This run uses the IHP SG13G2 PDK with a modified .lib file. The gates' delay, capacitance and power values were changed, so the results differ from those of the original IHP SG13G2. The other PDK files (.lef, .gds, wire RC) are unchanged.

--- src/rtl/memory_controller.sv ---
// memory_controller
// Bridges the core's load/store unit onto a byte-wide data RAM and the fetch
// stage onto a word-wide program ROM. A load or store becomes a sequence of
// single-byte RAM beats, least significant byte first. Instruction fetches
// run on their own FSM and can overlap data traffic.
module memory_controller #(
  parameter int              XLEN       = 32,
  parameter logic [XLEN-1:0] DATA_BASE  = 32'hC000_0000,
  parameter int              DATA_BYTES = 65536,
  parameter logic [XLEN-1:0] CODE_BASE  = 32'h8000_0000,
  parameter int              CODE_WORDS = 16384,
  localparam int             RAM_AW     = $clog2(DATA_BYTES),
  localparam int             ROM_AW     = $clog2(CODE_WORDS)
) (
  input  logic              clk,
  input  logic              rst_n,
  // load/store request side
  input  logic              req_read,
  input  logic              req_write,
  input  logic [XLEN-1:0]   req_addr,
  input  logic [1:0]        req_width,
  input  logic              req_unsigned,
  input  logic [XLEN-1:0]   req_wdata,
  output logic [XLEN-1:0]   rdata,
  output logic              busy_main,
  output logic              done_main,
  output logic              err_main,
  // instruction fetch side
  input  logic              fetch_req,
  input  logic [XLEN-1:0]   fetch_addr,
  output logic [31:0]       fetch_data,
  output logic              fetch_valid,
  output logic              fetch_err,
  output logic              busy_fetch,
  // data RAM port
  output logic [RAM_AW-1:0] ram_addr,
  output logic [7:0]        ram_wdata,
  output logic              ram_rden,
  output logic              ram_wren,
  input  logic [7:0]        ram_q,
  // program ROM port
  output logic [ROM_AW-1:0] rom_addr,
  output logic              rom_rden,
  input  logic [31:0]       rom_q
);

  // One past the last legal data offset, and the ROM size in bytes.
  localparam logic [XLEN+1:0] DATA_LIMIT = (XLEN+2)'(DATA_BYTES);
  localparam logic [XLEN:0]   CODE_LIMIT = (XLEN+1)'(4 * CODE_WORDS);

  typedef enum logic [1:0] {
    IDLE,
    RD,
    WR,
    DONE
  } main_state_t;

  typedef enum logic [1:0] {
    F_IDLE,
    F_WAIT,
    F_DONE
  } fetch_state_t;

  main_state_t  state;
  fetch_state_t fstate;

  // Request decode (combinational, only meaningful while the main FSM is idle)
  logic [2:0]      req_beats;
  logic [1:0]      req_last;
  logic [XLEN:0]   data_off;
  logic [XLEN+1:0] data_end;
  logic            req_err;

  // Access context latched on accept
  logic [1:0]      beat_cnt;
  logic [1:0]      last_beat;
  logic [1:0]      acc_width;
  logic            acc_unsigned;
  logic [XLEN-1:0] wdata_sr;

  // Load return path: ram_q for the beat issued last cycle lands in cap_lane
  logic            cap_en;
  logic [1:0]      cap_lane;
  logic [XLEN-1:0] load_buf;
  logic [XLEN-1:0] merged;
  logic            ext_sign;
  logic [XLEN-1:0] load_result;

  // Fetch decode
  logic [XLEN:0]   code_off;
  logic            fetch_bad;

  // Beat count for the requested width; width 3 yields zero beats and is rejected below.
  always_comb begin
    req_beats = 3'd0;
    case (req_width)
      2'd0:    req_beats = 3'd1;
      2'd1:    req_beats = 3'd2;
      2'd2:    req_beats = 3'd4;
      default: req_beats = 3'd0;
    endcase
    req_last = 2'(req_beats - 3'd1);
  end

  // Range and alignment check; the extra top bits catch addresses below DATA_BASE as huge offsets.
  always_comb begin
    data_off = {1'b0, req_addr} - {1'b0, DATA_BASE};
    data_end = {1'b0, data_off} + (XLEN+2)'(req_beats);
    req_err  = (req_width == 2'd3)
            || (req_read && req_write)
            || ((req_width == 2'd1) && req_addr[0])
            || ((req_width == 2'd2) && (req_addr[1:0] != 2'b00))
            || (data_end > DATA_LIMIT);
  end

  // Fold the final returning byte into the buffer and sign/zero-extend above the top loaded byte.
  always_comb begin
    merged = load_buf;
    if (cap_en) begin
      merged[{cap_lane, 3'b000} +: 8] = ram_q;
    end
    ext_sign    = 1'b0;
    load_result = merged;
    case (acc_width)
      2'd0: begin
        ext_sign    = merged[7] & ~acc_unsigned;
        load_result = {{(XLEN-8){ext_sign}}, merged[7:0]};
      end
      2'd1: begin
        ext_sign    = merged[15] & ~acc_unsigned;
        load_result = {{(XLEN-16){ext_sign}}, merged[15:0]};
      end
      default: load_result = merged;
    endcase
  end

  // ROM window check: word aligned and inside the code region.
  always_comb begin
    code_off  = {1'b0, fetch_addr} - {1'b0, CODE_BASE};
    fetch_bad = (fetch_addr[1:0] != 2'b00) || (code_off >= CODE_LIMIT);
  end

  // Main FSM: accepts a request in IDLE, streams byte beats, then reports completion.
  always_ff @(posedge clk) begin
    if (!rst_n) begin
      state        <= IDLE;
      beat_cnt     <= 2'd0;
      last_beat    <= 2'd0;
      acc_width    <= 2'd0;
      acc_unsigned <= 1'b0;
      wdata_sr     <= '0;
      cap_en       <= 1'b0;
      cap_lane     <= 2'd0;
      load_buf     <= '0;
      rdata        <= '0;
      busy_main    <= 1'b0;
      done_main    <= 1'b0;
      err_main     <= 1'b0;
      ram_addr     <= '0;
      ram_wdata    <= 8'd0;
      ram_rden     <= 1'b0;
      ram_wren     <= 1'b0;
    end else begin
      done_main <= 1'b0;
      err_main  <= 1'b0;
      cap_en    <= ram_rden;
      cap_lane  <= beat_cnt;
      if (cap_en) begin
        load_buf[{cap_lane, 3'b000} +: 8] <= ram_q;
      end

      case (state)
        IDLE: begin
          if (req_read || req_write) begin
            if (req_err) begin
              done_main <= 1'b1;
              err_main  <= 1'b1;
            end else begin
              busy_main    <= 1'b1;
              beat_cnt     <= 2'd0;
              last_beat    <= req_last;
              acc_width    <= req_width;
              acc_unsigned <= req_unsigned;
              ram_addr     <= data_off[RAM_AW-1:0];
              if (req_write) begin
                ram_wren  <= 1'b1;
                ram_wdata <= req_wdata[7:0];
                wdata_sr  <= req_wdata >> 8;
                state     <= WR;
              end else begin
                ram_rden <= 1'b1;
                state    <= RD;
              end
            end
          end
        end

        RD: begin
          if (beat_cnt == last_beat) begin
            ram_rden <= 1'b0;
            state    <= DONE;
          end else begin
            beat_cnt <= beat_cnt + 2'd1;
            ram_addr <= ram_addr + RAM_AW'(1);
          end
        end

        WR: begin
          if (beat_cnt == last_beat) begin
            ram_wren  <= 1'b0;
            busy_main <= 1'b0;
            done_main <= 1'b1;
            state     <= IDLE;
          end else begin
            beat_cnt  <= beat_cnt + 2'd1;
            ram_addr  <= ram_addr + RAM_AW'(1);
            ram_wdata <= wdata_sr[7:0];
            wdata_sr  <= wdata_sr >> 8;
          end
        end

        DONE: begin
          rdata     <= load_result;
          busy_main <= 1'b0;
          done_main <= 1'b1;
          state     <= IDLE;
        end

        default: state <= IDLE;
      endcase
    end
  end

  // Fetch FSM: one ROM read per request, result registered two cycles after the strobe.
  always_ff @(posedge clk) begin
    if (!rst_n) begin
      fstate      <= F_IDLE;
      rom_addr    <= '0;
      rom_rden    <= 1'b0;
      busy_fetch  <= 1'b0;
      fetch_data  <= 32'd0;
      fetch_valid <= 1'b0;
      fetch_err   <= 1'b0;
    end else begin
      fetch_valid <= 1'b0;
      fetch_err   <= 1'b0;

      case (fstate)
        F_IDLE: begin
          if (fetch_req) begin
            if (fetch_bad) begin
              fetch_valid <= 1'b1;
              fetch_err   <= 1'b1;
            end else begin
              rom_addr   <= code_off[ROM_AW+1:2];
              rom_rden   <= 1'b1;
              busy_fetch <= 1'b1;
              fstate     <= F_WAIT;
            end
          end
        end

        F_WAIT: begin
          rom_rden <= 1'b0;
          fstate   <= F_DONE;
        end

        F_DONE: begin
          fetch_data  <= rom_q;
          fetch_valid <= 1'b1;
          busy_fetch  <= 1'b0;
          fstate      <= F_IDLE;
        end

        default: fstate <= F_IDLE;
      endcase
    end
  end

endmodule

--- config.mk ---
export PLATFORM = ihp-sg13g2
export DESIGN_NAME = memory_controller
export DESIGN_NICKNAME = d
export VERILOG_FILES = /design/src/rtl/memory_controller.sv
export SDC_FILE = /design/constraint.sdc
export NUM_CORES = 1
export LEC_CHECK = 0
export ABC_AREA = 1
export BUFFER_PORTS_ARGS = -buffer_cell sg13g2_buf_4
export CORE_ASPECT_RATIO = 1.5
export CORE_MARGIN = 25
export CORE_UTILIZATION = 40
export CTS_CLUSTER_SIZE = 8
export DETAILED_ROUTE_END_ITERATION = 7
export LIB_FILES = /design/modified/sg13g2_stdcell_typ_1p20V_25C.lib
export PLACE_DENSITY = 0.74
export SLEW_MARGIN = 20
export SYNTH_ARGS = -nofsm -noshare
export SYNTH_HDL_FRONTEND = slang
export SYNTH_SLANG_ARGS = --single-unit
--- constraint.sdc ---
create_clock -name clk -period 1.4 [get_ports clk]
set_input_delay 0.14 -clock clk [delete_from_list [all_inputs] [get_ports clk]]
set_output_delay 0.14 -clock clk [all_outputs]
set_load 0.005 [all_outputs]
--- ihp-sg13g2_excerpts/config.mk ---
# Excerpt of ihp-sg13g2/config.mk
# A value set with ?= is a default, which the design's own settings replace.
export DONT_USE_CELLS += \
sg13g2_lgcp_1 \
sg13g2_sighold \
sg13g2_slgcp_1 \
sg13g2_dfrbp_2
export IO_PLACER_V ?= Metal2
export IO_PLACER_H ?= Metal3
export MIN_ROUTING_LAYER    ?= Metal2
export MAX_ROUTING_LAYER    ?= Metal5
--- ihp-sg13g2_excerpts/tech.lef ---
# Excerpt of ihp-sg13g2/lef/sg13g2_tech.lef
LAYER Metal1
  TYPE ROUTING ;
  DIRECTION HORIZONTAL ;
  PITCH 0.42 ;
  WIDTH 0.16 ;
END Metal1
LAYER Metal2
  TYPE ROUTING ;
  DIRECTION VERTICAL ;
  PITCH 0.48 ;
  WIDTH 0.20 ;
END Metal2
LAYER Metal3
  TYPE ROUTING ;
  DIRECTION HORIZONTAL ;
  PITCH 0.42 ;
  WIDTH 0.20 ;
END Metal3
LAYER Metal4
  TYPE ROUTING ;
  DIRECTION VERTICAL ;
  PITCH 0.48 ;
  WIDTH 0.20 ;
END Metal4
LAYER Metal5
  TYPE ROUTING ;
  DIRECTION HORIZONTAL ;
  PITCH 0.42 ;
  WIDTH 0.20 ;
END Metal5
# Excerpt of ihp-sg13g2/lef/sg13g2_stdcell.lef
SITE CoreSite
  CLASS CORE ;
  SIZE 0.48 BY 3.78 ;
END CoreSite
--- ihp-sg13g2_excerpts/setRC.tcl ---
# Excerpt of ihp-sg13g2/setRC.tcl
# kohm/um and pF/um, for estimates until the routed wires are extracted.
set_layer_rc -layer Metal2 -resistance 2.53519E-03 -capacitance 1.69121E-04
set_layer_rc -layer Metal3 -resistance 1.54329E-03 -capacitance 1.82832E-04
set_layer_rc -layer Metal4 -resistance 6.31424E-04 -capacitance 1.66454E-04
set_layer_rc -layer Metal5 -resistance 6.84051E-04 -capacitance 8.57431E-05
set_wire_rc -signal -resistance 2.07259E-03 -capacitance 1.73072E-04
set_wire_rc -clock -resistance 2.48603E-03 -capacitance 1.44812E-04
--- ihp-sg13g2_excerpts/modified/cells.lib ---
/* modified .lib: these are not the original PDK's values */
/* Excerpt of the modified library that the flow read. Cells: for some kinds of gate, the type with
   the most total area after synthesis of the first run. Some cells of the worst setup path after
   layout of the first run are included. Some of that path's arcs have their delay table, with only
   the index points near the path's slews and loads. Of an arc's conditions, only those that set its
   delay on the path are kept. Further tables are examples, with their first few index points only.
   Other cells, attributes and tables are omitted. */
/* /design/modified/sg13g2_stdcell_typ_1p20V_25C.lib (modified) */
library (sg13g2_stdcell_typ_1p20V_25C) {
  delay_model : table_lookup;
  capacitive_load_unit (1,pf);
  leakage_power_unit : "1pW";
  time_unit : "1ns";
  voltage_unit : "1V";
  nom_voltage : 1.2;
  power_lut_template (POWER_7x7ds1) {
    variable_1 : input_transition_time;
    variable_2 : total_output_net_capacitance;
  }
  lu_table_template (TIMING_DELAY_7x7ds1) {
    variable_1 : input_net_transition;
    variable_2 : total_output_net_capacitance;
  }
  power_lut_template (passive_POWER_7x1ds1) {
    variable_1 : input_transition_time;
  }
  cell (sg13g2_a21oi_1) {
    area : 9.072;
    cell_leakage_power : 76.6996;
    pin (Y) {
      direction : "output";
      function : "!((A1*A2)+B1)";
      internal_power () {
        related_pin : "B1";
        rise_power (POWER_7x7ds1) {
          index_1 ("0.0186, 0.0966");
          index_2 ("0.001, 0.0234, 0.039");
          values ( \
            "0.00143311, 0.00171904, 0.00169266", \
            "0.00139512, 0.00156001, 0.0015907" \
          );
        }
      }
    }
    pin (A1) {
      direction : "input";
      capacitance : 0.00352629;
    }
    pin (A2) {
      direction : "input";
      capacitance : 0.0035679;
    }
    pin (B1) {
      direction : "input";
      capacitance : 0.0033676;
    }
  }
  cell (sg13g2_a21oi_2) {
    area : 14.5152;
    pin (Y) {
      direction : "output";
      function : "!((A1*A2)+B1)";
      timing () {
        related_pin : "B1";
        timing_sense : negative_unate;
        timing_type : combinational;
        when : "(A1 * !A2)";
        cell_fall (TIMING_DELAY_7x7ds1) {
          index_1 ("0.0186, 0.0966");
          index_2 ("0.001, 0.0468");
          values ( \
            "0.0170345, 0.0628233", \
            "0.033543, 0.10199" \
          );
        }
      }
    }
    pin (A1) {
      direction : "input";
      capacitance : 0.00680126;
    }
    pin (A2) {
      direction : "input";
      capacitance : 0.00711393;
    }
    pin (B1) {
      direction : "input";
      capacitance : 0.00659893;
    }
  }
  cell (sg13g2_and2_1) {
    area : 9.072;
    cell_leakage_power : 166.508;
    pin (X) {
      direction : "output";
      function : "(A*B)";
      timing () {
        related_pin : "A";
        timing_sense : positive_unate;
        timing_type : combinational;
        cell_rise (TIMING_DELAY_7x7ds1) {
          index_1 ("0.0186, 0.0966, 0.174");
          index_2 ("0.001, 0.0234");
          values ( \
            "0.0616567, 0.125626", \
            "0.0915931, 0.156468", \
            "0.111238, 0.176881" \
          );
        }
      }
    }
    pin (A) {
      direction : "input";
      capacitance : 0.00266969;
    }
    pin (B) {
      direction : "input";
      capacitance : 0.00266293;
    }
  }
  cell (sg13g2_buf_1) {
    area : 7.2576;
    cell_leakage_power : 77.2219;
    pin (X) {
      direction : "output";
      function : "A";
      timing () {
        related_pin : "A";
        timing_sense : positive_unate;
        timing_type : combinational;
        cell_rise (TIMING_DELAY_7x7ds1) {
          index_1 ("0.0186, 0.0966, 0.174, 0.3294");
          index_2 ("0.001, 0.0234");
          values ( \
            "0.0511919, 0.118774", \
            "0.0854635, 0.153705", \
            "0.106902, 0.175902", \
            "0.136895, 0.208785" \
          );
        }
      }
    }
    pin (A) {
      direction : "input";
      capacitance : 0.00190125;
    }
  }
  cell (sg13g2_dfrbpq_1) {
    area : 48.9888;
    cell_leakage_power : 592.199;
    pin (Q) {
      direction : "output";
      function : "IQ";
      timing () {
        related_pin : "CLK";
        timing_sense : non_unate;
        timing_type : rising_edge;
        cell_rise (TIMING_DELAY_7x7ds1) {
          index_1 ("0.0186, 0.0966");
          index_2 ("0.001, 0.0234");
          values ( \
            "0.178196, 0.252574", \
            "0.221027, 0.29606" \
          );
        }
      }
    }
    pin (CLK) {
      direction : "input";
      capacitance : 0.00318513;
      internal_power () {
        rise_power (passive_POWER_7x1ds1) {
          index_1 ("0.0186, 0.0966");
          values ( \
            "0.00651761, 0.00628969" \
          );
        }
      }
    }
    pin (D) {
      direction : "input";
      capacitance : 0.00163256;
    }
    pin (RESET_B) {
      direction : "input";
      capacitance : 0.00584966;
    }
    ff (IQ,IQN) {
      clear : "RESET_B'";
      clocked_on : "CLK";
      next_state : "D";
    }
  }
  cell (sg13g2_inv_1) {
    area : 5.4432;
    cell_leakage_power : 55.4428;
    pin (Y) {
      direction : "output";
      function : "!(A)";
    }
    pin (A) {
      direction : "input";
      capacitance : 0.00295347;
    }
  }
  cell (sg13g2_inv_8) {
    area : 18.144;
    pin (Y) {
      direction : "output";
      function : "!(A)";
      timing () {
        related_pin : "A";
        timing_sense : negative_unate;
        timing_type : combinational;
        cell_rise (TIMING_DELAY_7x7ds1) {
          index_1 ("0.0186, 0.0966, 0.174");
          index_2 ("0.001, 0.1872, 0.312");
          values ( \
            "0.0145352, 0.0753188, 0.113991", \
            "0.0267441, 0.113043, 0.15328", \
            "0.0325769, 0.14299, 0.1879" \
          );
        }
      }
    }
    pin (A) {
      direction : "input";
      capacitance : 0.0231242;
    }
  }
  cell (sg13g2_mux2_1) {
    area : 18.144;
    cell_leakage_power : 283.29;
    pin (X) {
      direction : "output";
      function : "(!S*A0)+(S*A1)";
      timing () {
        related_pin : "A0";
        timing_sense : positive_unate;
        timing_type : combinational;
        cell_rise (TIMING_DELAY_7x7ds1) {
          index_1 ("0.0186, 0.0966, 0.174");
          index_2 ("0.001, 0.0234");
          values ( \
            "0.0513233, 0.0972002", \
            "0.0743939, 0.120487", \
            "0.0900933, 0.136767" \
          );
        }
      }
    }
    pin (A0) {
      direction : "input";
      capacitance : 0.0030308;
    }
    pin (A1) {
      direction : "input";
      capacitance : 0.00314422;
    }
    pin (S) {
      direction : "input";
      capacitance : 0.00550484;
    }
  }
  cell (sg13g2_nand2_1) {
    area : 7.2576;
    cell_leakage_power : 64.9965;
    pin (Y) {
      direction : "output";
      function : "!(A*B)";
    }
    pin (A) {
      direction : "input";
      capacitance : 0.00337654;
    }
    pin (B) {
      direction : "input";
      capacitance : 0.0034844;
    }
  }
  cell (sg13g2_nand4_1) {
    area : 10.8864;
    pin (Y) {
      direction : "output";
      function : "!(A*B*C*D)";
      timing () {
        related_pin : "D";
        timing_sense : negative_unate;
        timing_type : combinational;
        cell_fall (TIMING_DELAY_7x7ds1) {
          index_1 ("0.0186, 0.0966");
          index_2 ("0.001, 0.0234");
          values ( \
            "0.0730015, 0.229583", \
            "0.0957387, 0.255187" \
          );
        }
      }
    }
    pin (A) {
      direction : "input";
      capacitance : 0.00335911;
    }
    pin (B) {
      direction : "input";
      capacitance : 0.0035221;
    }
    pin (C) {
      direction : "input";
      capacitance : 0.00354401;
    }
    pin (D) {
      direction : "input";
      capacitance : 0.00350923;
    }
  }
  cell (sg13g2_nor2_1) {
    area : 7.2576;
    cell_leakage_power : 78.7773;
    pin (Y) {
      direction : "output";
      function : "!(A+B)";
    }
    pin (A) {
      direction : "input";
      capacitance : 0.00285824;
    }
    pin (B) {
      direction : "input";
      capacitance : 0.00274392;
    }
  }
  cell (sg13g2_nor3_2) {
    area : 16.3296;
    pin (Y) {
      direction : "output";
      function : "!(A+B+C)";
      timing () {
        related_pin : "B";
        timing_sense : negative_unate;
        timing_type : combinational;
        cell_rise (TIMING_DELAY_7x7ds1) {
          index_1 ("0.0966, 0.174");
          index_2 ("0.001, 0.0468");
          values ( \
            "0.0731798, 0.24476", \
            "0.0851201, 0.266233" \
          );
        }
        cell_fall (TIMING_DELAY_7x7ds1) {
          index_1 ("0.0186, 0.0966");
          index_2 ("0.001, 0.0468, 0.078");
          values ( \
            "0.0213169, 0.064811, 0.0932848", \
            "0.0434702, 0.103245, 0.13374" \
          );
        }
      }
    }
    pin (A) {
      direction : "input";
      capacitance : 0.00541411;
    }
    pin (B) {
      direction : "input";
      capacitance : 0.00540669;
    }
    pin (C) {
      direction : "input";
      capacitance : 0.00523754;
    }
  }
  cell (sg13g2_o21ai_1) {
    area : 9.072;
    cell_leakage_power : 82.316;
    pin (Y) {
      direction : "output";
      function : "!((A1+A2)*B1)";
      timing () {
        related_pin : "A2";
        timing_sense : negative_unate;
        timing_type : combinational;
        cell_rise (TIMING_DELAY_7x7ds1) {
          index_1 ("0.0186, 0.0966, 0.174");
          index_2 ("0.001, 0.0234, 0.039");
          values ( \
            "0.0444477, 0.164437, 0.246039", \
            "0.066802, 0.191514, 0.273384", \
            "0.0824919, 0.217964, 0.300167" \
          );
        }
      }
      internal_power () {
        related_pin : "B1";
        rise_power (POWER_7x7ds1) {
          index_1 ("0.0186, 0.0966");
          index_2 ("0.001, 0.0234, 0.039");
          values ( \
            "0.000966638, 0.00125977, 0.00125542", \
            "0.000879099, 0.00112505, 0.00114729" \
          );
        }
      }
    }
    pin (A1) {
      direction : "input";
      capacitance : 0.0034727;
    }
    pin (A2) {
      direction : "input";
      capacitance : 0.00344082;
    }
    pin (B1) {
      direction : "input";
      capacitance : 0.00330592;
    }
  }
  cell (sg13g2_or3_1) {
    area : 12.7008;
    cell_leakage_power : 131.677;
    pin (X) {
      direction : "output";
      function : "(A+B+C)";
      timing () {
        related_pin : "A";
        timing_sense : positive_unate;
        timing_type : combinational;
        cell_rise (TIMING_DELAY_7x7ds1) {
          index_1 ("0.0186, 0.0966");
          index_2 ("0.001, 0.0234");
          values ( \
            "0.0561641, 0.115011", \
            "0.0917345, 0.150925" \
          );
        }
      }
    }
    pin (A) {
      direction : "input";
      capacitance : 0.00223104;
    }
    pin (B) {
      direction : "input";
      capacitance : 0.00217376;
    }
    pin (C) {
      direction : "input";
      capacitance : 0.00206665;
    }
  }
  cell (sg13g2_tiehi) {
    area : 7.2576;
    cell_leakage_power : 72.002;
    pin (L_HI) {
      direction : "output";
      function : "1";
    }
  }
  cell (sg13g2_xnor2_1) {
    area : 14.5152;
    cell_leakage_power : 159.709;
    pin (Y) {
      direction : "output";
      function : "!(A^B)";
      timing () {
        related_pin : "A";
        timing_sense : non_unate;
        timing_type : combinational;
        cell_rise (TIMING_DELAY_7x7ds1) {
          index_1 ("0.0186, 0.0966");
          index_2 ("0.001, 0.0234, 0.039");
          values ( \
            "0.0500444, 0.171502, 0.254239", \
            "0.0753828, 0.201096, 0.284169" \
          );
        }
      }
    }
    pin (A) {
      direction : "input";
      capacitance : 0.00590288;
    }
    pin (B) {
      direction : "input";
      capacitance : 0.00534273;
    }
  }
}
The following results are with the modified .lib, not the original.
Word-level counts from Yosys, hierarchy flattened --
Index checks and enable logic that the tools add are counted.
Operators by class: add/subtract/negate cells 7, order comparisons 2, equality and inequality tests 20, shift-type cells 2, multiplexer cells 54, bitwise operators 5, reductions and logical operators 35
Operators by type and width (number):
- two-way mux 32 bit | 5
- case mux 32 bit (2 select lines) | 2
- subtractor 32 x 32 -> 33 bit, second input constant | 2
- two-way mux 16 bit | 3
- adder 33 x 3 -> 34 bit | 1
- greater-than comparator 34 x 17 -> 1 bit, second input constant | 1
- greater-or-equal comparator 33 x 17 -> 1 bit, second input constant | 1
- bitwise mux 32 bit | 1
- two-way mux 8 bit | 4
- case mux 16 bit (2 select lines) | 1
- variable shift 8 x 7 -> 32 bit, first input constant | 1
- variable part select 8 x 7 -> 32 bit | 1
- two-way mux 2 bit | 10
- != test 2 bit, second input constant | 10
- adder 16 x 1 -> 16 bit, second input constant | 1
- two-way mux 1 bit | 16
- case mux 8 bit (2 select lines) | 1
- AND reduction 5 bit | 3
- nonzero test 2 bit | 7
- AND reduction 3 bit | 4
- AND reduction 4 bit | 3
- == test 2 bit, second input constant | 5
- case mux 1 bit (2 select lines) | 5
- case mux 3 bit (3 select lines) | 1
- 16 further kinds | 36
Storage, ports and cells: bits in registers 189, input bits 144, output and inout bits 111, word-level logic and storage cells 149

Logic depth before layout (Yosys ltp) --
Gate-level depths: netlist of the first run.
depth in word-level cells 8, depth in mapped cells 22, gate-level depth less buffers 20

Least setup slack after synthesis of the first run --
Ideal clock, no wire load.
kind in2reg, from in req_width[1], to reg ram_addr[12], library setup time 0.141 ns, data arrival time 1.365 ns, data required time 1.259 ns, path slack -0.106 ns, stages 19, buffers on the path 3, path through buf_8 > inv_4 > nand2_2 > nor2_2 > nor2_2 > nor2_2 > nand4_1 > nor3_2 > nand2_2 > nor2_2 > nand3_1 > nor2_1 > nor2_1 > nor3_2 > nor2b_2 > buf_4 > buf_8 > nor4_1 > nor3_2
Between the ends: longest elaborated chain between the ends 7, elaborated cells on any way between the ends 15, those cells by class add/sub (1); order compare (1); eq/ne (4); mux (1); reduce/logical (8)
RTL lines:
- start: declaration | line 21 | input logic [1:0] req_width,
- == test 2 bit (tied with other cells) | line 96, 112
- case mux 3 bit (3 select lines) (tied with other cells) | line 96 | case (req_width)
- adder 33 x 3 -> 34 bit or logical OR 1 bit (tied branches) | line 108, 111
- greater-than comparator 34 x 17 -> 1 bit or logical OR 1 bit (tied branches) | line 113, 112
- logical OR 1 bit * | line 113 | || (data_end > DATA_LIMIT);
- != test 2 bit (no line) *
- AND reduction 4 bit (no line) *
- end signal: assignment | line 184 | ram_addr <= data_off[RAM_AW-1:0];
- end signal: assignment | line 204 | ram_addr <= ram_addr + RAM_AW'(1);
- end signal: assignment | line 216 | ram_addr <= ram_addr + RAM_AW'(1);
- end: declaration | line 36 | output logic [RAM_AW-1:0] ram_addr,
Every way passes the cells marked *; elsewhere a longest branch is shown, timed or not. A chain may end at the register's enable or synchronous reset.

Final worst setup path of the first run --
from in req_width[1], to reg wdata_sr[9]
Between the ends: longest elaborated chain between the ends 7, elaborated cells on any way between the ends 15, those cells by class add/sub (1); order compare (1); eq/ne (4); mux (1); reduce/logical (8)
RTL lines:
- == test 2 bit (tied with other cells) | line 96, 112
- case mux 3 bit (3 select lines) (tied with other cells) | line 96
- adder 33 x 3 -> 34 bit or logical OR 1 bit (tied branches) | line 108, 111
- greater-than comparator 34 x 17 -> 1 bit or logical OR 1 bit (tied branches) | line 113, 112
- logical OR 1 bit * | line 113
- != test 2 bit (no line) *
- AND reduction 5 bit (no line) *
- end signal: assignment | line 188 | wdata_sr <= req_wdata >> 8;
- end signal: assignment | line 218 | wdata_sr <= wdata_sr >> 8;
- end: declaration | line 79 | logic [XLEN-1:0] wdata_sr;
Marked as above.

Cells and area after synthesis of the first run, for the excerpt's cell types --
Cells by type:
- dfrbpq_1 | number 180, area of all instances 8818.0 um^2
- o21ai_1 | number 182, area of all instances 1651.1 um^2
- a21oi_1 | number 116, area of all instances 1052.4 um^2
- nor2_1 | number 114, area of all instances 827.4 um^2
- nand2_1 | number 86, area of all instances 624.2 um^2
- inv_1 | number 101, area of all instances 549.8 um^2
- buf_1 | number 57, area of all instances 413.7 um^2
- nor3_2 | number 17, area of all instances 277.6 um^2
- xnor2_1 | number 6, area of all instances 87.1 um^2
- a21oi_2 | number 5, area of all instances 72.6 um^2
- and2_1 | number 4, area of all instances 36.3 um^2
- mux2_1 | number 2, area of all instances 36.3 um^2
- nand4_1 | number 3, area of all instances 32.7 um^2
- or3_1 | number 1, area of all instances 12.7 um^2
- tiehi | number 1, area of all instances 7.3 um^2
- other types (18) | number 216, area of all instances 2286.1 um^2
- total | number 1091, area of all instances 16785.0 um^2

Slew, load and delay along the final worst setup path of the first run --
With extracted wires. A load is pins plus wire; the timer also models wire resistance, so a delay can differ from the table's value at that load.
Launch: kind in2reg, arrival at the input port 0.1400 ns
Arc by arc:
- buf_16 | pins A->X, edges fall->fall, wire delay to the input 0.0005 ns, input slew 0.0010 ns, fanout 3, output load 0.0314 pF, arc delay 0.0619 ns
- inv_8 | pins A->Y, edges fall->rise, wire delay to the input 0.0006 ns, input slew 0.0217 ns, fanout 3, output load 0.0181 pF, arc delay 0.0207 ns
- nand2_2 | pins B->Y, edges rise->fall, wire delay to the input 0.0001 ns, input slew 0.0153 ns, fanout 1, output load 0.0072 pF, arc delay 0.0403 ns
- nor2_2 | pins A->Y, edges fall->rise, wire delay to the input 0.0001 ns, input slew 0.0296 ns, fanout 2, output load 0.0109 pF, arc delay 0.0594 ns
- nor2_2 | pins A->Y, edges rise->fall, wire delay to the input 0.0002 ns, input slew 0.0510 ns, fanout 3, output load 0.0139 pF, arc delay 0.0439 ns
- nor2_2 | pins A->Y, edges fall->rise, wire delay to the input 0.0002 ns, input slew 0.0306 ns, fanout 3, output load 0.0160 pF, arc delay 0.0726 ns
- nand4_1 | pins D->Y, edges rise->fall, wire delay to the input 0.0002 ns, input slew 0.0672 ns, fanout 2, output load 0.0090 pF, arc delay 0.1433 ns
- nor3_2 | pins B->Y, edges fall->rise, wire delay to the input 0.0001 ns, input slew 0.1215 ns, fanout 2, output load 0.0128 pF, arc delay 0.1220 ns
- buf_1 | pins A->X, edges rise->rise, wire delay to the input 0.0001 ns, input slew 0.0981 ns, fanout 1, output load 0.0043 pF, arc delay 0.0958 ns
- buf_2 | pins A->X, edges rise->rise, wire delay to the input 0.0000 ns, input slew 0.0308 ns, fanout 2, output load 0.0088 pF, arc delay 0.0761 ns
- nand3_1 | pins A->Y, edges rise->fall, wire delay to the input 0.0001 ns, input slew 0.0305 ns, fanout 2, output load 0.0111 pF, arc delay 0.0969 ns
- nor3_2 | pins B->Y, edges fall->rise, wire delay to the input 0.0001 ns, input slew 0.0986 ns, fanout 1, output load 0.0068 pF, arc delay 0.0952 ns
- nor2_2 | pins B->Y, edges rise->fall, wire delay to the input 0.0000 ns, input slew 0.0690 ns, fanout 1, output load 0.0087 pF, arc delay 0.0377 ns
- nand2_2 | pins A->Y, edges fall->rise, wire delay to the input 0.0001 ns, input slew 0.0255 ns, fanout 1, output load 0.0083 pF, arc delay 0.0289 ns
- nor3_2 | pins B->Y, edges rise->fall, wire delay to the input 0.0001 ns, input slew 0.0281 ns, fanout 2, output load 0.0094 pF, arc delay 0.0324 ns
- nor2b_2 | pins A->Y, edges fall->rise, wire delay to the input 0.0001 ns, input slew 0.0265 ns, fanout 4, output load 0.0240 pF, arc delay 0.0835 ns
- nor2_2 | pins A->Y, edges rise->fall, wire delay to the input 0.0004 ns, input slew 0.0938 ns, fanout 2, output load 0.0191 pF, arc delay 0.0673 ns
- buf_8 | pins A->X, edges fall->fall, wire delay to the input 0.0003 ns, input slew 0.0505 ns, fanout 1, output load 0.0217 pF, arc delay 0.0880 ns
- buf_16 | pins A->X, edges fall->fall, wire delay to the input 0.0005 ns, input slew 0.0252 ns, fanout 7, output load 0.0829 pF, arc delay 0.0822 ns
- buf_8 | pins A->X, edges fall->fall, wire delay to the input 0.0007 ns, input slew 0.0315 ns, fanout 4, output load 0.0224 pF, arc delay 0.0790 ns
- o21ai_1 | pins A2->Y, edges fall->rise, wire delay to the input 0.0001 ns, input slew 0.0247 ns, fanout 1, output load 0.0094 pF, arc delay 0.0913 ns
- a21oi_2 | pins B1->Y, edges rise->fall, wire delay to the input 0.0001 ns, input slew 0.0948 ns, fanout 1, output load 0.0038 pF, arc delay 0.0372 ns
End of the path: data arrival time 1.7004 ns, data required time 1.6327 ns, path slack -0.0678 ns

The following results are with the modified .lib, not the original.
==> results.yml, run 1 <==
timing:
  report.final.hold_viol_count: 0
  layout_worst_path_cycle_share_pct: 105
  slew_headroom_pct: 88.2
  worst_slew_pin_tran_ns: 0.296
  final.hold.worst_slack_ns: 0.0250
  final_max_slew_viol_count: 0
  max_freq_ghz: 0.681
  unrepaired_setup_endpoints_after_global_routing: "yes"
  clock_skew_ns: 0.00328
  drv_fanout: 1
  setup_ws_ns: -0.0677
  post-route-min-period_ns: 1.47
  setup_viol: 34
die:
  dieWidth_microns: 217
  floorplan.die.height_microns: 301
  fp.coreArea_sq_um: 40900
  core.rowCount: 65
  pin_count: 255
  die_area_sq_um: 65400
  tapCellCount: 0
  initial_core_util_pct: 41.0
cts:
  clk_transition_reported_paths_ns: 0.03
  numClockSinks: 180
  clock_latency_ns: 0.36
  cts-root-to-sink-buffers: 3
  cts_tree: "built"
  cts_made_buffers: 49
  clock_tree.root_cell: "buf_8"
  h_tree_levels: 5
drt:
  detail_route.vias_per_cell: 5.24
  dr_total_vias: 9466
  drt_drc_violations_left: 0
  first_pass_iters: 5
  totalWireLength_microns: 44600
  detail_route.iter0.violations: 626
  detail_route.wl_per_cell_microns: 24.7
  detail-route-antenna-nets: 0
placement:
  post-place-ws_ns: -0.395
  hpwl_microns: 34100
  dpl-instance-area_sq_um: 22500
  placement.io_buffers: 254
  place_inst: 1643
  gp_routability_congestion: 0.571
logic_synthesis:
  synth.top_cell.area_share_pct: 52.5
  synth_warnings: 1
  synth.cell_area_sq_um: 16800
  synth-seq-cells: 180
  synth-seq-area-share_pct: 52.5
  synth_area_leader_cell: "dfrbpq_1"
  yosysMostFrequentCell: "o21ai_1"
  cells_after_synthesis: 1091
  synth_top_cells_by_count: "182 x o21ai_1, 180 x dfrbpq_1, 116 x a21oi_1"
  synth_cell_type_count: 33
  ys_dominant_reg_cell: "dfrbpq_1"
  post_synth_main_area_contributors: "dfrbpq_1 53%, o21ai_1 9.8%, a21oi_1 6.3%"
  syn-mean-instance-area_sq_um: 15.4
worst_setup_path:
  critPathMaxFanout: 7
  worstPathBufferInverterCount: 7
  worst_setup_path_start_kind: "input port"
  setup.worst_path.class: "input port to flop"
  cp.arrival_ns: 1.70
  worstRegToRegCells: 14
  slowest_stage_delay_on_critical_path_ns: 0.14
  worst_ep_required_time_ns: 1.63
  crit_path_top_delay_cell: "nand4_1"
  number_of_stages_on_the_worst_setup_path: 22
  worst_path_dominant_cell_family: "simple AND/OR/NAND/NOR gates"
  worstSetupEndpointType: "flop"
  cp_common_cell: "nor2_2"
  path_cells: "buf_16 > inv_8 > nand2_2 > nor2_2 > nor2_2 > nor2_2 > nand4_1 > nor3_2 > buf_1 > buf_2 > nand3_1 > nor3_2 > nor2_2 > nand2_2 > nor3_2 > nor2b_2 > nor2_2 > buf_8 > buf_16 > buf_8 > o21ai_1 > a21oi_2"
run_status:
  violations_in_the_final_reports: "fanout limit, setup timing"
  status: "complete, but fails checks"
worst_hold_path:
  hold_path_class: "input port to flop"
  hold-path-cell-count: 3
cells_and_area:
  layout-area-overhead-vs-synth_pct: 57.2
  fill_cells: 2014
  layout.cells.non_filler: 1807
  finish.utilization_pct: 64.5
  layout.nets: 1941
  antennaDiodeCount: 0
  final_design_area_no_fill_sq_um: 26400
  drive_above_1_share_pct: 25.6
grt:
  grt_usage_pct: 8.76
  initial_antenna_violation_count: 0
  grt_max_degree: 17
  via_count_of_the_first_global_routing_pass: 9507
  grt_first_pass_wirelength_microns: 65800
  grt_overflow: 0
run:
  max_capacitance_violation_count: 0
power_and_ir_drop:
  irDropWorstVdd_v: 0.00976
  leakage_uw: 1.24
  power.density_nw_per_um2: 360
[timing repair]
item / in CTS / in global routing
pin swaps: 10 / 24
endpoints found under the setup margin: 8 / 51
gates resized for setup: 2 / 96
setup buffers: 17 / 15
hold endpoints to repair: 79 / 1
hold buffers: 72 / 1
[worst register-to-register path, delay by kind of cell, from the launching register on]
| family | cells | stage delay, ns |
|---|---|---|
| flops | 1 | 0.22 |
| compound gates | 1 | 0.09 |
| simple gates | 13 | 1.01 |
[final timing paths]
path | startpoint | end | slack [ns]
min | req_wdata[17] | wdata_sr[9] | 0.03
min reg2reg | rom_addr[9] | rom_addr[9] | 0.31
max | req_width[1] | wdata_sr[9] | -0.07
max reg2reg | ram_addr[1] | ram_addr[15] | -0.06
[metal layers]
layer   vias up  wire (microns)  track usage (%)
Metal2     4237           25700             23.7
Metal4        0            1350            0.141
Metal1     5017               -                -
Metal5        -               0                0
Metal3      212           17500             12.5
[flip-flops by register name, summed over array words and instances, names as in the netlist, 2 cells and up]
signal,count
fetch_data,32
load_buf,32
rdata,32
wdata_sr,24
ram_addr,16
rom_addr,14
ram_wdata,8
beat_cnt,2
cap_lane,2
fstate,2
last_beat,2
state,2
[cell type report]
type | count | area [sq um] | share of cell area, %
Clock buffer | 61 | 1680 | 6.36
Timing Repair Buffer | 550 | 7020 | 26.6
Multi-Input combinational cell | 734 | 6980 | 26.5
Inverter | 102 | 577 | 2.19
Sequential cell | 180 | 8820 | 33.4
Tie cell | 180 | 1310 | 4.95
[cell usage in the layout, fill, tap and decap left out, types with 37 or more instances in the layout]
cell           instances
buf_4                265
o21ai_1              182
tiehi                180
dfrbpq_1             178
buf_1                178
a21oi_1              111
nor2_1                98
inv_1                 96
nand2_1               78
dlygate4sd3_1         73
nand2b_1              51
buf_8                 46
nor3_2                37
[per-stage QoR]
step | power [uW] | TNS [ns]
floorplan | 4370 | -3.70
global placement | 4650 | -16.42
detailed placement | 4660 | -18.69
CTS | 9540 | -0.0436
global route | 9850 | -4.74
finish | 9510 | -1.33
[power breakdown]
part	internal (uW)	switching, uW
Combinational	332	331
Clock	3100	1630
Sequential	4110	1.15
Total	7540	1960
[kinds of logic (layout without fill, tap and decap cells)]
| logic type | count (synthesis) | in the layout | share of synthesized area [%] |
|---|---|---|---|
| buffers and inverters | 176 | 713 | 7.90 |
| AO/OA/AOI/OAI | 304 | 304 | 16.6 |
| flip-flops | 180 | 180 | 52.5 |
| XOR/XNOR | 9 | 9 | 0.778 |
| multiplexers | 2 | 2 | 0.216 |
| other | 1 | 180 | 0.0432 |
| AND/OR/NAND/NOR | 419 | 419 | 21.9 |
Power figures use the tool's default switching activity.
==> run 2, diff against run 1 <==
--- a/config.mk
+++ b/config.mk
@@ -8,12 +8,12 @@
 export ABC_AREA = 1
 export BUFFER_PORTS_ARGS = -buffer_cell sg13g2_buf_4
 export CORE_ASPECT_RATIO = 1.5
-export CORE_MARGIN = 25
 export CORE_UTILIZATION = 40
 export CTS_CLUSTER_SIZE = 8
 export DETAILED_ROUTE_END_ITERATION = 7
 export LIB_FILES = /design/modified/sg13g2_stdcell_typ_1p20V_25C.lib
 export PLACE_DENSITY = 0.74
+export REMOVE_ABC_BUFFERS = 1
 export SLEW_MARGIN = 20
 export SYNTH_ARGS = -nofsm -noshare
 export SYNTH_HDL_FRONTEND = slang
The following results are with the modified .lib, not the original.
==> run 2 against run 1 <==
Net effect: the run still ends with fanout limit, setup timing unresolved; count of clock-buffer cells in the layout did not move; power rose by 0.76%; wire length fell by 2.2%; worst setup slack got worse by 0.035 ns; critical endpoint is now ram_addr[12]; highest routed layer is now Metal5.
==> results.yml, run 2 (synthesis gave the netlist of run 1 again) <==
cts:
  cts_made_buffers: 49
  cts_tree: "built"
  cts-root-to-sink-buffers: 3
  numClockSinks: 180
  clock_tree.root_cell: "buf_8"
  h_tree_levels: 5
  clock_latency_ns: 0.37
  clk_transition_reported_paths_ns: 0.03
timing:
  report.final.hold_viol_count: 0
  max_freq_ghz: 0.665
  worst_slew_pin_tran_ns: 0.289
  clock_skew_ns: 0.00945
  layout_worst_path_cycle_share_pct: 107
  slew_headroom_pct: 88.5
  final_max_slew_viol_count: 0
  post-route-min-period_ns: 1.50
  final.hold.worst_slack_ns: 0.0457
  setup_viol: 17
  unrepaired_setup_endpoints_after_global_routing: "yes"
  setup_ws_ns: -0.103
  drv_fanout: 1
grt:
  grt_first_pass_wirelength_microns: 65500
  grt_overflow: 0
  grt_max_degree: 17
  via_count_of_the_first_global_routing_pass: 9586
  grt_usage_pct: 9.83
  initial_antenna_violation_count: 0
power_and_ir_drop:
  power.density_nw_per_um2: 363
  finalPower_uw: 9580
  irDropWorstVdd_v: 0.0144
  leakage_uw: 1.29
cells_and_area:
  antennaDiodeCount: 0
  layout.nets: 1948
  layout_commonest_cell: "buf_4"
  fill_cells: 2044
  biggestRegsByFlops: "fetch_data: 32 flops, load_buf: 32 flops, rdata: 32 flops"
  drive_above_1_share_pct: 25.2
  most-common-layout-cells: "264 x buf_4, 182 x o21ai_1, 180 x tiehi"
  layout.cells.non_filler: 1814
  layout-area-overhead-vs-synth_pct: 57.3
die:
  die_area_sq_um: 57800
  core.rowCount: 66
  fp.coreArea_sq_um: 41600
  dieWidth_microns: 202
  pin_count: 255
  floorplan.die.height_microns: 286
  tapCellCount: 0
  initial_core_util_pct: 40.4
placement:
  placement.io_buffers: 254
  gp_routability_congestion: 0.587
  place_inst: 1648
  hpwl_microns: 32000
  post-place-ws_ns: -0.402
drt:
  drt_drc_violations_left: 0
  route.layer.metal2.wl_microns: 24000
  totalWireLength_microns: 43600
  detail_route.iter0.violations: 599
  dr_total_vias: 9690
  route.metal3.wl_microns: 17800
  detail-route-antenna-nets: 0
  detail_route.vias_per_cell: 5.34
  detail_route.wl_per_cell_microns: 24.0
  first_pass_iters: 5
  route.metal4.wl_microns: 1710
worst_setup_path:
  setup.worst_path.class: "flop to flop"
  cp.arrival_ns: 1.74
  worst_ep_required_time_ns: 1.64
  critPathMaxFanout: 3
  worst_setup_path_start_kind: "flop"
  worstSetupEndpointType: "flop"
run:
  max_capacitance_violation_count: 0
worst_hold_path:
  hold_path_class: "input port to flop"
run_status:
  violations_in_the_final_reports: "fanout limit, setup timing"
  status: "complete, but fails checks"
[run 2: path summary, 6_finish.rpt]
| check | from | end | slack [ns] | cells after the start |
|---|---|---|---|---|
| max | ram_addr[0] | ram_addr[12] | -0.10 | 15 |
| min | req_width[0] | acc_width[0] | 0.05 | 4 |
| max reg2reg | ram_addr[0] | ram_addr[12] | -0.10 | 15 |
| min reg2reg | rom_addr[5] | rom_addr[5] | 0.31 | 2 |
[run 2: critical path, stage by stage (launching register included)]
cell	delay, ns
dfrbpq_2	0.22
nand2_2	0.06
nor2b_2	0.06
nand2_2	0.05
nor2_2	0.07
nand2_2	0.05
nor3_2	0.09
nand3_1	0.06
buf_2	0.09
nor3_2	0.13
nand2_2	0.07
buf_2	0.09
nand2_1	0.03
o21ai_1	0.05
nor4_1	0.17
nor3_2	0.06
[run 2: cell type report]
| class | instances | area [sq um] | share of cell area [%] |
|---|---|---|---|
| clock buffers | 61 | 1680 | 6.36 |
| tie cells | 180 | 1310 | 4.95 |
| inverters | 102 | 579 | 2.19 |
| repair buffers | 557 | 7110 | 26.9 |
| multi-input cells | 734 | 6910 | 26.2 |
| flip-flops and latches | 180 | 8820 | 33.4 |
[run 2: through the flow]
stage / setup TNS [ns] / area, sq um / util (%)
final: -0.590 / 26400 / 63.5
after CTS: -0.217 / 25600 / 61.7
after global routing: -4.08 / 26400 / 63.5
after detailed placement: -20.27 / 22500 / 54.2
after global placement: -18.37 / 22500 / 54.2
after floorplan: -73.45 / 17300 / -
[run 2: layer usage]
metal / global-route usage (%) / share of wire (%) / vias up
Metal4: 0.186 / 3.9 / 4
Metal2: 26.3 / 55 / 4372
Metal5: 0 / 0.044 / -
Metal1: - / - / 5031
Metal3: 14.2 / 41 / 283
[run 2: power by group]
part | switching, uW | internal [uW] | total, uW
sequential | 2.67 | 4110 | 4110
clock | 1690 | 3100 | 4800
combinational | 330 | 335 | 666
[run 2: timing repair]
item	in CTS	in global routing
hold endpoints to repair	76	0
setup buffers	22	15
pin swaps	5	25
hold buffers	74	0
gates resized for setup	13	102
endpoints found under the setup margin	8	58
==> run 3, diff against run 2 <==
--- a/config.mk
+++ b/config.mk
@@ -13,6 +13,7 @@
 export DETAILED_ROUTE_END_ITERATION = 7
 export LIB_FILES = /design/modified/sg13g2_stdcell_typ_1p20V_25C.lib
 export PLACE_DENSITY = 0.74
+export RECOVER_POWER = 100
 export REMOVE_ABC_BUFFERS = 1
 export SLEW_MARGIN = 20
 export SYNTH_ARGS = -nofsm -noshare
The following results are with the modified .lib, not the original.
==> run 3 against run 2 <==
Net effect: the flow still finishes with violations (fanout limit, setup timing); combinational power hardly changed; first-iteration DRC count down 3.2%; count of clock-buffer cells in the layout did not move; largest power group unchanged; critical path depth unchanged; sequential share of layout area is 0.19 points higher; highest routed layer is now Metal4; worst setup slack got worse by 0.0048 ns; global-route usage stayed put.
==> results.yml, run 3 (synthesis gave the netlist of run 1 again) <==
worst_setup_path:
  worst-r2r-setup-slack_ns: -0.11
  worstRegToRegCells: 15
  critPathMaxFanout: 3
  worstReg2RegStart: "ram_addr[0]"
  worst_path_dominant_cell_family: "simple AND/OR/NAND/NOR gates"
  worst_ep_required_time_ns: 1.63
  crit-reg2reg-capture: "ram_addr[15]"
  worst_setup_path_start_kind: "flop"
  setup.worst_path.class: "flop to flop"
  path_cells: "nand2_2 > nor2b_2 > nand2_2 > nor2_2 > nand2_2 > nor3_2 > nand3_1 > buf_2 > nor3_2 > nand3_1 > nor3_1 > nor2_1 > o21ai_1 > nor4_2 > nor3_2"
  worstPathBufferInverterCount: 1
  crit_path_top_delay_cell: "dfrbpq_2"
  worstSetupEndpointType: "flop"
  slowest_stage_delay_on_critical_path_ns: 0.22
  cp.arrival_ns: 1.74
grt:
  grt_usage_pct: 9.83
  initial_antenna_violation_count: 0
  grt_first_pass_wirelength_microns: 65500
  grt_overflow: 0
  grt_max_degree: 17
  via_count_of_the_first_global_routing_pass: 9586
worst_hold_path:
  timing.hold.worst_endpoint: "acc_width[0]"
  hold-path-cell-count: 4
  min-delay-start: "req_width[0]"
  hold_path_class: "input port to flop"
drt:
  detail_route.iter0.violations: 580
  route.metal3.wl_microns: 17800
  detail_route.vias_per_cell: 5.33
  detail_route.wl_per_cell_microns: 24.1
  route.layer.metal2.wl_microns: 24300
  first_pass_iters: 5
  drt_drc_violations_left: 0
  dr_total_vias: 9670
  dr.max_layer_used: "Metal4"
  route.metal4.wl_microns: 1570
  totalWireLength_microns: 43600
  detail-route-antenna-nets: 0
placement:
  post-place-ws_ns: -0.402
  placement.io_buffers: 254
  hpwl_microns: 32000
  gp_routability_congestion: 0.587
power_and_ir_drop:
  leakage_uw: 1.29
  irDropWorstVdd_v: 0.0143
  power.density_nw_per_um2: 364
cts:
  cts_tree: "built"
  clock_tree.root_cell: "buf_8"
  cts_made_buffers: 49
  clk_transition_reported_paths_ns: 0.03
  clock_latency_ns: 0.37
  numClockSinks: 180
  cts-root-to-sink-buffers: 3
  h_tree_levels: 5
timing:
  slew_headroom_pct: 89.2
  worst_slew_pin_tran_ns: 0.270
  post-route-min-period_ns: 1.51
  final.setup.tns_ns: -2.12
  final_max_slew_viol_count: 0
  clock_skew_ns: 0.00949
  setup_ws_ns: -0.107
  setup_viol: 45
  drv_fanout: 1
  max_freq_ghz: 0.663
  report.final.hold_viol_count: 0
  layout_worst_path_cycle_share_pct: 108
  unrepaired_setup_endpoints_after_global_routing: "yes"
die:
  die_area_sq_um: 57800
  initial_core_util_pct: 40.4
  core.rowCount: 66
  fp.coreArea_sq_um: 41600
  dieWidth_microns: 202
  tapCellCount: 0
  floorplan.die.height_microns: 286
  pin_count: 255
cells_and_area:
  finish.utilization_pct: 63.2
  drive_above_1_share_pct: 18.5
  layout-area-overhead-vs-synth_pct: 56.4
  layout_commonest_cell: "buf_1"
  fill_cells: 2069
  most-common-layout-cells: "199 x buf_1, 182 x o21ai_1, 180 x tiehi"
  biggestRegsByFlops: "fetch_data: 32 flops, load_buf: 32 flops, rdata: 32 flops"
  antennaDiodeCount: 0
  layout.nets: 1948
run_status:
  status: "complete, but fails checks"
  violations_in_the_final_reports: "fanout limit, setup timing"
run:
  max_capacitance_violation_count: 0
-- run 3: worst register-to-register path, stage delays in order (launching register included) --
cell      delay (ns)
dfrbpq_2        0.22
nand2_2         0.06
nor2b_2         0.06
nand2_2         0.05
nor2_2          0.07
nand2_2         0.05
nor3_2          0.09
nand3_1         0.06
buf_2           0.09
nor3_2          0.14
nand3_1         0.14
nor3_1          0.10
nor2_1          0.04
o21ai_1         0.10
nor4_2          0.05
nor3_2          0.05
-- run 3: how the worst max path moves through the flow --
stage / startpoint / to / cells after the start
finish: ram_addr[0] / ram_addr[15] / 15
global route: ram_addr[0] / ram_addr[15] / 15
CTS: ram_addr[1] / ram_addr[15] / 15
detailed placement: req_addr[2] / ram_addr[8] / 18
global placement: req_width[1] / busy_main / 23
floorplan: state[1] / wdata_sr[12] / 7
-- run 3: power breakdown --
part / switching (uW) / internal, uW
clock: 1690 / 3100
sequential: 2.12 / 4110
combinational: 330 / 334
total: 2020 / 7550
-- run 3: cell type report --
type | count | area [sq um] | area share (%)
clock buffer | 61 | 1680 | 6.39
tie | 180 | 1310 | 4.98
multi-input combinational | 734 | 6890 | 26.3
timing repair buffer | 557 | 6980 | 26.6
inverter | 102 | 579 | 2.20
sequential | 180 | 8820 | 33.6
-- run 3: metal layers --
metal | vias up | global-route usage (%)
Metal1 | 5033 | -
Metal5 | - | 0
Metal3 | 257 | 14.2
Metal4 | 0 | 0.186
Metal2 | 4380 | 26.3
-- run 3: metrics by stage --
stage	hold slack (ns)	std cells	area [sq um]	total power (uW)
4_1_cts	0.0152	1805	25600	9580
6_report	0.0466	1814	26300	9570
2_1_floorplan	0.222	1196	17300	4310
3_5_place_dp	0.299	1648	22500	4660
5_1_grt	0.00880	1814	26300	9910
3_3_place_gp	0.295	1648	22500	4650
-- run 3: timing repair --
action                                 4_1_cts  5_1_grt
setup buffers                               22       15
pin swaps                                    5       25
gates resized for setup                     13      102
hold buffers                                74        0
setup endpoints to repair                    8       58
endpoints found under the hold margin       76        0
